File: config.mk
export PLATFORM = asap7
export DESIGN_NAME = popcount_sequencer
export DESIGN_NICKNAME = d
export VERILOG_FILES = /design/src/rtl/popcount_sequencer.sv
export SDC_FILE = /design/constraint.sdc
export NUM_CORES = 1
export LEC_CHECK = 0
export BUFFER_PORTS_ARGS = -buffer_cell BUFx2_ASAP7_75t_R
export CAP_MARGIN = 20
export CORE_ASPECT_RATIO = 0.9
export CORE_MARGIN = 1
export CORE_UTILIZATION = 46
export CORNER = TC
export CTS_CLUSTER_DIAMETER = 5
export CTS_CLUSTER_SIZE = 12
export DETAILED_ROUTE_END_ITERATION = 10
export GPL_ROUTABILITY_DRIVEN = 0
export PLACE_DENSITY_LB_ADDON = 0.15
export SETUP_SLACK_MARGIN = 5.0
export SYNTH_ARGS = -nofsm -noshare
export SYNTH_HDL_FRONTEND = slang
export SYNTH_SLANG_ARGS = --single-unit
File: constraint.sdc
# times in ps, capacitances in fF
create_clock -name clk -period 540 [get_ports clk]
set_clock_uncertainty 5 [all_clocks]
set_input_delay 54 -clock clk [delete_from_list [all_inputs] [get_ports clk]]
set_output_delay 54 -clock clk [all_outputs]
set_load 5 [all_outputs]
File: src/rtl/popcount_sequencer.sv
// popcount_sequencer: multi-cycle population count that time-shares one 15:4 counter over 15-bit slices.
// Optional build macro POPCOUNT_EARLY_EXIT_EN: finish as soon as the remaining slices are all zero.

module counter15 (
   input  logic [14:0] bits_in,
   output logic [3:0]  count
);

   function automatic logic [1:0] fa(input logic a, input logic b, input logic c);
      return {(a & b) | (a & c) | (b & c), a ^ b ^ c};
   endfunction

   logic [4:0] s1;
   logic [4:0] c1;
   logic [1:0] f5, f6, f7, f8, f9, f10;

   // Five full adders compress the inputs into weight-1 sums and weight-2 carries,
   // then the columns are reduced down to a single 4-bit count.
   always_comb begin
      s1 = '0;
      c1 = '0;
      for (int i = 0; i < 5; i++) begin
         {c1[i], s1[i]} = fa(bits_in[3*i], bits_in[3*i+1], bits_in[3*i+2]);
      end
      f5  = fa(s1[0], s1[1], s1[2]);
      f6  = fa(s1[3], s1[4], f5[0]);
      f7  = fa(c1[0], c1[1], c1[2]);
      f8  = fa(c1[3], c1[4], f5[1]);
      f9  = fa(f7[0], f8[0], f6[1]);
      f10 = fa(f7[1], f8[1], f9[1]);
      count = {f10[1], f10[0], f9[0], f6[0]};
   end

endmodule

module popcount_sequencer #(
   parameter  int IN_WIDTH = 60,
   localparam int NSLICE   = (IN_WIDTH + 14) / 15,
   localparam int CW       = $clog2(IN_WIDTH + 1)
) (
   input  logic                clk,
   input  logic                rst_n,
   input  logic                in_valid,
   output logic                in_ready,
   input  logic [IN_WIDTH-1:0] in_data,
   output logic                out_valid,
   input  logic                out_ready,
   output logic [CW-1:0]       out_count,
   output logic                busy
);

   localparam int PADW = NSLICE * 15;
   localparam int IW   = (NSLICE > 1) ? $clog2(NSLICE) : 1;
   localparam int SW   = (CW > 4) ? CW : 4;

   typedef enum logic [1:0] {IDLE, RUN, DONE} state_t;

   state_t          state_q, state_d;
   logic [PADW-1:0] sr_q, sr_d;
   logic [CW-1:0]   acc_q, acc_d;
   logic [IW-1:0]   idx_q, idx_d;
   logic [3:0]      slice_cnt;
   logic [PADW-1:0] sr_shifted;
   logic [SW-1:0]   acc_sum;
   logic            last_slice;

   counter15 u_counter15 (
      .bits_in (sr_q[14:0]),
      .count   (slice_cnt)
   );

   always_comb begin
      sr_shifted = sr_q >> 15;
      // Sum is formed at least 4 bits wide; the total never exceeds IN_WIDTH, so narrowing to CW is lossless.
      acc_sum    = SW'(acc_q) + SW'(slice_cnt);
`ifdef POPCOUNT_EARLY_EXIT_EN
      last_slice = (sr_shifted == '0) || (idx_q == IW'(NSLICE - 1));
`else
      last_slice = (idx_q == IW'(NSLICE - 1));
`endif

      state_d   = state_q;
      sr_d      = sr_q;
      acc_d     = acc_q;
      idx_d     = idx_q;
      in_ready  = 1'b0;
      out_valid = 1'b0;
      busy      = 1'b0;

      case (state_q)
         IDLE: begin
            in_ready = 1'b1;
            if (in_valid) begin
               sr_d    = PADW'(in_data);
               acc_d   = '0;
               idx_d   = '0;
               state_d = RUN;
            end
         end
         RUN: begin
            busy  = 1'b1;
            sr_d  = sr_shifted;
            acc_d = CW'(acc_sum);
            idx_d = idx_q + IW'(1);
            if (last_slice) begin
               state_d = DONE;
            end
         end
         DONE: begin
            out_valid = 1'b1;
            if (out_ready) begin
               state_d = IDLE;
            end
         end
         default: state_d = IDLE;
      endcase
   end

   assign out_count = acc_q;

   always_ff @(posedge clk or negedge rst_n) begin
      if (!rst_n) begin
         state_q <= IDLE;
         sr_q    <= '0;
         acc_q   <= '0;
         idx_q   <= '0;
      end else begin
         state_q <= state_d;
         sr_q    <= sr_d;
         acc_q   <= acc_d;
         idx_q   <= idx_d;
      end
   end

endmodule

---- Word-level counts from Yosys, hierarchy flattened ----
Cells that the tools add are included.
storage, ports and cells
  register bits ........................... 70
  output and inout bits ................... 9
  logic and storage cells ................. 106
cells by class
  $add $sub $neg .......................... 2
  equality and inequality tests ........... 6
  multiplexer cells ....................... 13
  bitwise gates (word level) .............. 77
  reductions and logical operators ........ 4
operator list
  operator                                                                count
  60-bit one-hot mux with 2 select lines                                  1
  60-bit two-way mux                                                      1
  1-bit bitwise AND                                                       33
  1-bit bitwise OR                                                        22
  1-bit XOR                                                               22
  6-bit one-hot mux with 2 select lines                                   1
  2-bit two-way mux                                                       4
  6-bit by 4-bit adder with 6-bit output                                  1
  6-bit two-way mux                                                       1
  2-bit != test (second input constant)                                   3
  2-bit one-hot mux with 3 select lines                                   1
  2-bit equality test (second input constant)                             2
  2-bit one-hot mux with 2 select lines                                   1
  1-bit two-way mux                                                       3
  3-bit AND reduction                                                     1
  2-bit by 1-bit adder with 2-bit output (second input constant)          1
  2-bit by 1-bit equality test with 1-bit output (second input constant)  1
  2-bit zero test                                                         1
  2-bit AND reduction                                                     1
  2-bit nonzero test                                                      1

---- Depth between registers and ports, before layout ----
Gate-level depths: netlist of run 1.
  depth after elaboration ................. 15
  depth in mapped cells ................... 13

---- Cells and area by module ----
From an unflattened synthesis of run 1, not the netlist that was laid out.
second synthesis, totals
  cells, all modules ...................... 374
  area, all modules ....................... 57.358 um2
by module, submodules not included
  module              instances  cells each  area an instance (um2)
  popcount_sequencer  1          339         53.363
  counter15           1          35          3.995

---- Least setup slack after synthesis of run 1 ----
No wires, ideal clock.
  kind .................................... reg2reg
  from .................................... register sr_q[7]
  to ...................................... register acc_q[5], in the netlist out_count[5]
  setup time .............................. 21.1 ps
  data arrival time ....................... 510.8 ps
  required time ........................... 513.9 ps
  path slack .............................. 3.2 ps
  stages on the path, launching flop included .. 14
  period minus slack after synthesis ...... 536.8 ps
  cells stage by stage .................... DFFASRHQNx1 FAx1 INVx1 FAx1 INVx1 FAx1 FAx1 INVx1 FAx1 AO22x1 OA22x2 AOI21x1 AND5x1 AO221x2
on the way
  word-level cells in the longest chain between the ends .. 14
  elaborated cells between the ends (all ways) .. 42
  classes of those cells .................. add/sub: 1; mux: 1; bitwise: 40
ends and longest elaborated chain
  element                                                       line  source
  start: declaration                                            59    logic [PADW-1:0] sr_q, sr_d;
  start signal: assignment                                      129   sr_q <= sr_d;
  1-bit XOR (2 in a row)                                        10    return {(a & b) | (a & c) | (b & c), a ^ b ^ c};
  1-bit bitwise AND / 1-bit XOR (equally long branches)         10
  1-bit bitwise OR / 1-bit bitwise AND (equally long branches)  10
  1-bit bitwise OR                                              10
  1-bit XOR / 1-bit bitwise OR (equally long branches)          10
  1-bit bitwise AND                                             10
  1-bit bitwise OR (2 in a row)                                 10
  1-bit bitwise AND                                             10
  1-bit bitwise OR (2 in a row)                                 10
  6-bit by 4-bit adder with 6-bit output (*)                    75    acc_sum = SW'(acc_q) + SW'(slice_cnt);
  6-bit one-hot mux with 2 select lines (*)                     90    case (state_q)
  end signal: assignment                                        125   acc_q <= '0;
  end signal: assignment                                        130   acc_q <= acc_d;
  end: declaration                                              60    logic [CW-1:0] acc_q, acc_d;
Mark *: on every way between the ends. The rest lies on a longest branch, timed or not.
A chain may end at the register's enable or synchronous reset.

---- Final worst setup path of run 1 ----
  from .................................... register sr_q[3]
  to ...................................... register acc_q[5], in the netlist out_count[5]
on the way
  word-level cells in the longest chain between the ends .. 15
  elaborated cells between the ends (all ways) .. 44
  classes of those cells .................. add/sub: 1; mux: 1; bitwise: 42
ends and longest elaborated chain
  element                                     line
  1-bit XOR (4 in a row)                      10
  1-bit bitwise AND                           10
  1-bit bitwise OR (2 in a row)               10
  1-bit bitwise AND                           10
  1-bit bitwise OR (2 in a row)               10
  1-bit bitwise AND                           10
  1-bit bitwise OR (2 in a row)               10
  6-bit by 4-bit adder with 6-bit output (*)  75
  6-bit one-hot mux with 2 select lines (*)   90
Marked as above.

==> summary.txt, run 1 <==
Final layout
  – Layout area overhead: 19.6%
  – Final core occ: 0.569
  – ANT cells: 0
  – Fillers: about 620
  – Multi-input logic area: 22.8 sq um
  – Share of cells above drive strength 1: 0.333
  – Register area: 26.5 sq um
  – Final nets: approximately 550

Placement
  – Port Buf Inserts: a little over 70
  – DP HPWL: slightly above 700 um

Run status
  – Failing checks: setup timing
  – Outcome: complete, but fails checks

Detailed routing
  – WL final: between 1000 and 1500 um
  – Wire length per cell: approximately 1.8 um
  – DR vias/cell: ~6.6
  – Antenna Nets Post-Route: 0
  – DR iter-0 viols: about 120
  – Vias: 3651
  – DRT Pass-1 Iters: 4
  – DRC: 0

Synthesis
  – #FFs+latches synth: 70
  – Post-synthesis cell type count: 29
  – Post-synthesis async set-or-reset flop share: 1.00
  – Cell Area, Synth: about 54 sq um
  – Simple logic cell fraction of the synthesized area: 0.0971
  – Top post-synthesis cells by area: DFFASRHQNx1, AOI21x1, OA211x2
  – XOR/XNOR share of the synthesized area: 0.00595
  – Avg Synthesized Cell Area: between 0.15 and 0.2 sq um
  – Largest family of logic cells by synthesized area: compound AO/OA/AOI/OAI gates
  – Yosys top cell area share: 0.492
  – Synthesized instance count: around 340
  – Synth Warn #: 1
  – Complex-gate fraction of the synthesized area: 0.274
  – Synth area leader: DFFASRHQNx1
  – Ys flop type: DFFASRHQNx1
  – Adder-cell share of the synthesized area: 0.0454
  – Sequential share of the synthesized area: 0.492

Flow run
  – Maxcap violations: 0

Floorplan
  – Die width: 13.4 um
  – Core footprint: ~110 sq um
  – IO Pins: 73
  – Initial core utilization: 0.476
  – Die Y: roughly 12 um
  – Full die area: 165 sq um
  – Row count: 37

Setup path
  – CP arrival: just under 600 ps
  – Max Fanout on Critical Path: 3
  – Critical path launch point type: register
  – Crit path required time: just under 600 ps
  – R2R depth: 13
  – WS Path Type: reg -> reg
  – Crit path capture type: register

Clocking
  – Clock root cell: BUFx4
  – H-tree depth: 3
  – Worst-path clk slew: around 23 ps
  – TritonCTS buffer count: 9
  – Worst skew pair latency: around 62 ps
  – Post-CTS Resized: 0
  – TritonCTS clock tree: done
  – Clk sinks: 70
  – Clock Tree Buf Depth: 2

Timing
  – Min Hold Slack: between 6 and 7 ps
  – RSZ-0062 raised after global routing: yes
  – Final hold violations: 0
  – Final period util: 1.00
  – Max-slew violations: 0
  – Achievable Freq: between 1.5 and 2 GHz
  – Slew Limit Headroom: 0.378
  – Setup-failing EPs final: 1
  – Crit path time final: 541 ps
  – Fin worst setup slack: -1.45 ps
  – Worst-margin pin slew: around 200 ps

Global route
  – Vias in the first global route: 3480
  – Total GRT Usage: 0.0804
  – Congestion Overflow GR: 0
  – Global-route wire length before repair: 1680 um
  – Largest net degree at the start of global routing: between 90 and 100

Hold path
  – Hold Crit Depth: 2
  – Hold Crit Class: in -> reg
## cell usage in the layout, fill, tap and decap left out, drive strengths merged
cell and n:
NAND3 1, DFFASRHQN 70, AO22 2, XOR2 1, INV 43, OA22 2
OA21 4, TIEHI 70, BUF 95, XNOR2 1, OA211 45, OR2 1
FA 12, AOI21 46, AO32 18, NAND2 48, OAI21 3, AND2 2
AO221 1, NOR2 2, AND3 3, AO21 7, AND5 1
## sequential cells by signal, indices dropped and copies added (netlist names)
register	count
state_q	2
out_count	6
sr_q	60
idx_q	2
## final cells by class
| class | instances | share of cell area |
|---|---|---|
| multi-input combinational | 200 | 0.354 |
| clock inverter | 4 | 0.00475 |
| tie | 70 | 0.0475 |
| clock buffer | 12 | 0.0237 |
| sequential | 70 | 0.411 |
| tap | 74 | 0.0335 |
| timing repair buffer | 83 | 0.0981 |
| inverter | 39 | 0.0274 |
## worst max-delay path: stages, from the launching register on
cell	delay, ps
DFFASRHQNx1	73
FAx1	62
INVx1	20
FAx1	22
INVx1	19
FAx1	65
FAx1	32
INVx1	18
FAx1	58
AO22x1	35
OA22x2	30
AOI21x1	18
AND5x1	40
AO221x2	22
## final timing paths
kind,startpoint,end,slack (ps)
max,sr_q[3],out_count[5],-1
min,in_data[48],sr_q[48],6
max reg2reg,sr_q[3],out_count[5],-1
min reg2reg,sr_q[39],sr_q[39],51
max in group asynchronous,rst_n,sr_q[19],388
min in group asynchronous,rst_n,sr_q[17],17
## cells by family (layout without fill, tap and decap cells)
family	Yosys count	count (layout)
AO/OA/AOI/OAI	128	128
XOR/XNOR	2	2
adder cells (fa/ha/maj)	12	12
buffers and inverters	64	138
flip-flops	70	70
other	1	70
AND/OR/NAND/NOR	58	58
## what timing repair did
| action | 4_1_cts | 5_1_grt |
|---|---|---|
| setup buffers | 1 | 4 |
| hold buffers | 0 | 0 |
| cloned | 0 | 0 |
| hold endpoints to repair | 0 | 0 |
| pin swaps | 3 | 5 |
| setup endpoints to repair | 3 | 3 |
## cells in the mapped netlist, types with 2 or more instances
| cell type | instances |
|---|---|
| BUFx2 | 15 |
| OA22x2 | 2 |
| INVx1 | 37 |
| BUFx6f | 2 |
| AND3x1 | 3 |
| FAx1 | 12 |
| OAI21x1 | 3 |
| BUFx3 | 4 |
| AO32x1 | 18 |
| DFFASRHQNx1 | 70 |
| NOR2x1 | 2 |
| AO22x1 | 2 |
| AOI21x1 | 46 |
| AO21x1 | 7 |
| BUFx12f | 4 |
| AND2x2 | 2 |
| OA21x2 | 4 |
| NAND2x1 | 47 |
| OA211x2 | 45 |
## per-stage QoR
| stage | setup TNS (ps) | instances | area (sq um) | worst slack, ps |
|---|---|---|---|---|
| 2_1_floorplan | 0 | 404 | 56.9 | 4.59 |
| 3_3_place_gp | -4.27 | 531 | 62.2 | -4.27 |
| 3_5_place_dp | -17.5 | 531 | 62.2 | -14.7 |
| 4_1_cts | -8.32 | 548 | 64.1 | -8.32 |
| 5_1_grt | -36.9 | 552 | 64.5 | -21.6 |
| 6_report | -1.45 | 552 | 64.5 | -1.45 |
## routing by layer
| layer | wire length, um | global-route usage |
|---|---|---|
| M7 | 0 | 0 |
| M2 | 390 | 0.189 |
| M6 | 0 | 0 |
| M5 | 50 | 0.0364 |
| M4 | 98 | 0.0291 |
| M3 | 472 | 0.145 |
Power of run 1 is left out: the tool's default activity adds up to more than one toggle a clock period on the data nets, which glitch-free logic cannot reach.
==> run 2: changes to the inputs <==
clock period = 699 ps   (was 540 ps; I/O delays follow)
==> summary.txt, run 2 (synthesis gave the netlist of run 1 again) <==
Clocking
  – Post-CTS Resized: 0
  – Worst skew pair latency: slightly above 60 ps
  – TritonCTS clock tree: done
  – Setup Buffers After CTS: 0
  – Worst-path clk slew: about 22 ps
  – Clock Tree Buf Depth: 2
  – Hold-fix buffers, CTS: 0
  – Clk sinks: 70
  – H-tree depth: 3
  – TritonCTS buffer count: 9
  – Clock root cell: BUFx4

Timing
  – Slew Limit Headroom: 0.251
  – Final period util: 0.823
  – Crit path time final: 575 ps
  – Worst-margin pin slew: around 240 ps
  – Setup TNS: 0 ps
  – Setup-failing EPs final: 0
  – Max-slew violations: 0
  – Final hold violations: 0
  – Fin worst setup slack: around 120 ps
  – Achievable Freq: between 1.5 and 2 GHz
  – RSZ-0062 raised after global routing: no

Global route
  – Congestion Overflow GR: 0
  – Total GRT Usage: 0.0790
  – Global-route wire length before repair: about 1700 um
  – Vias in the first global route: about 3500
  – Largest net degree at the start of global routing: 71

Detailed routing
  – Routed M4 length: 81 um
  – DR iter-0 viols: 104
  – Wire length on M2: 396 um
  – Antenna Nets Post-Route: 0
  – Vias: approximately 3600
  – Wire length per cell: around 1.8 um
  – Wire length on M3: 466 um
  – DR vias/cell: roughly 6.6
  – DRT Pass-1 Iters: 4
  – WL final: around 1000 um
  – DRC: 0

Floorplan
  – Die Y: 12.3 um
  – Initial core utilization: 0.476
  – Core footprint: 113 sq um
  – IO Pins: between 70 and 80
  – Die width: 13.4 um
  – Full die area: 165 sq um
  – Row count: 37

Setup path
  – Cell mode on critical path: FAx1
  – Max Fanout on Critical Path: 3
  – Crit path required time: around 740 ps
  – Largest stage delay, worst path: about 75 ps
  – Crit path cell chain: FAx1 > INVx1 > FAx1 > INVx1 > FAx1 > FAx1 > INVx1 > FAx1 > AO22x1 > OA22x2 > AOI21x1 > AND5x1 > AO221x2
  – Crit path capture type: register
  – Critical path launch point type: register
  – CP arrival: around 610 ps
  – WS Path Type: reg -> reg
  – Slowest stage cell, crit path: FAx1

Placement
  – Placed Area: just over 60 sq um
  – DP HPWL: between 700 and 800 um
  – Port Buf Inserts: 72
  – Place WS: around 120 ps

Final layout
  – Reg with most FFs: sr_q
  – Max FFs per register: 60
  – Commonest non-fill, non-tap cell in the layout: BUFx2
  – Share of cells above drive strength 1: 0.318
  – Final nets: between 500 and 600
  – Fillers: roughly 650
  – Commonest cells after routing, fill and taps aside: BUFx2, DFFASRHQNx1, TIEHIx1
  – Layout area overhead: 17.8%
  – ANT cells: 0
  – Design area: between 60 and 70 sq um

Hold path
  – Hold Crit Class: in -> reg

Flow run
  – Maxcap violations: 0

Run status
  – Outcome: finished, final reports clean
## run 2: cell types whose count changed in the layout (fill, tap and decap cells not counted), sizes merged
cell / previous run / this run
BUF: 95 / 89
INV: 43 / 39
## run 2: critical path, delay by kind of cell (launching register included)
kind,cells,cell delay (ps)
compound gates,4,114
fa+ha+maj,5,262
buf+inv,3,57
flops,1,74
simple gates,1,43
## run 2: layer usage
layer | GRT usage | up-vias | part of all wire
M1 | - | 1329 | -
M2 | 0.186 | 2017 | 0.40
M3 | 0.147 | 167 | 0.47
M4 | 0.0248 | 49 | 0.082
M5 | 0.0341 | 0 | 0.044
M6 | 0 | 0 | 0
M7 | 0 | - | 0
## run 2: final timing paths
check	from	end	slack, ps	cells after the start
worst max-delay path	sr_q[4]	out_count[5]	124	13
worst min-delay path	in_data[56]	sr_q[56]	24	2
worst max register to register	sr_q[4]	out_count[5]	124	13
worst min register to register	sr_q[39]	sr_q[39]	52	1
max in group asynchronous	rst_n	sr_q[48]	581	2
min in group asynchronous	rst_n	sr_q[15]	42	2
## run 2: stage by stage
| stage | hold WS [ps] | std cells | utilization |
|---|---|---|---|
| 6_report | 23.9 | 542 | 0.561 |
| 5_1_grt | 19.3 | 542 | 0.561 |
| 4_1_cts | 22.0 | 542 | 0.561 |
| 3_5_place_dp | 52.5 | 528 | 0.546 |
| 3_3_place_gp | 51.9 | 528 | 0.546 |
| 2_1_floorplan | 43.7 | 404 | - |
## run 2: area by class of cell
type	instances	area [sq um]	area share
Sequential cell	70	26.5	0.418
Multi-Input combinational cell	200	22.8	0.359
Timing Repair Buffer	75	5.51	0.0867
Tie cell	70	3.06	0.0482
Tap cell	74	2.16	0.0340
Inverter	39	1.76	0.0278
Clock buffer	14	1.72	0.0271
Power of run 2 is left out for the same reason.
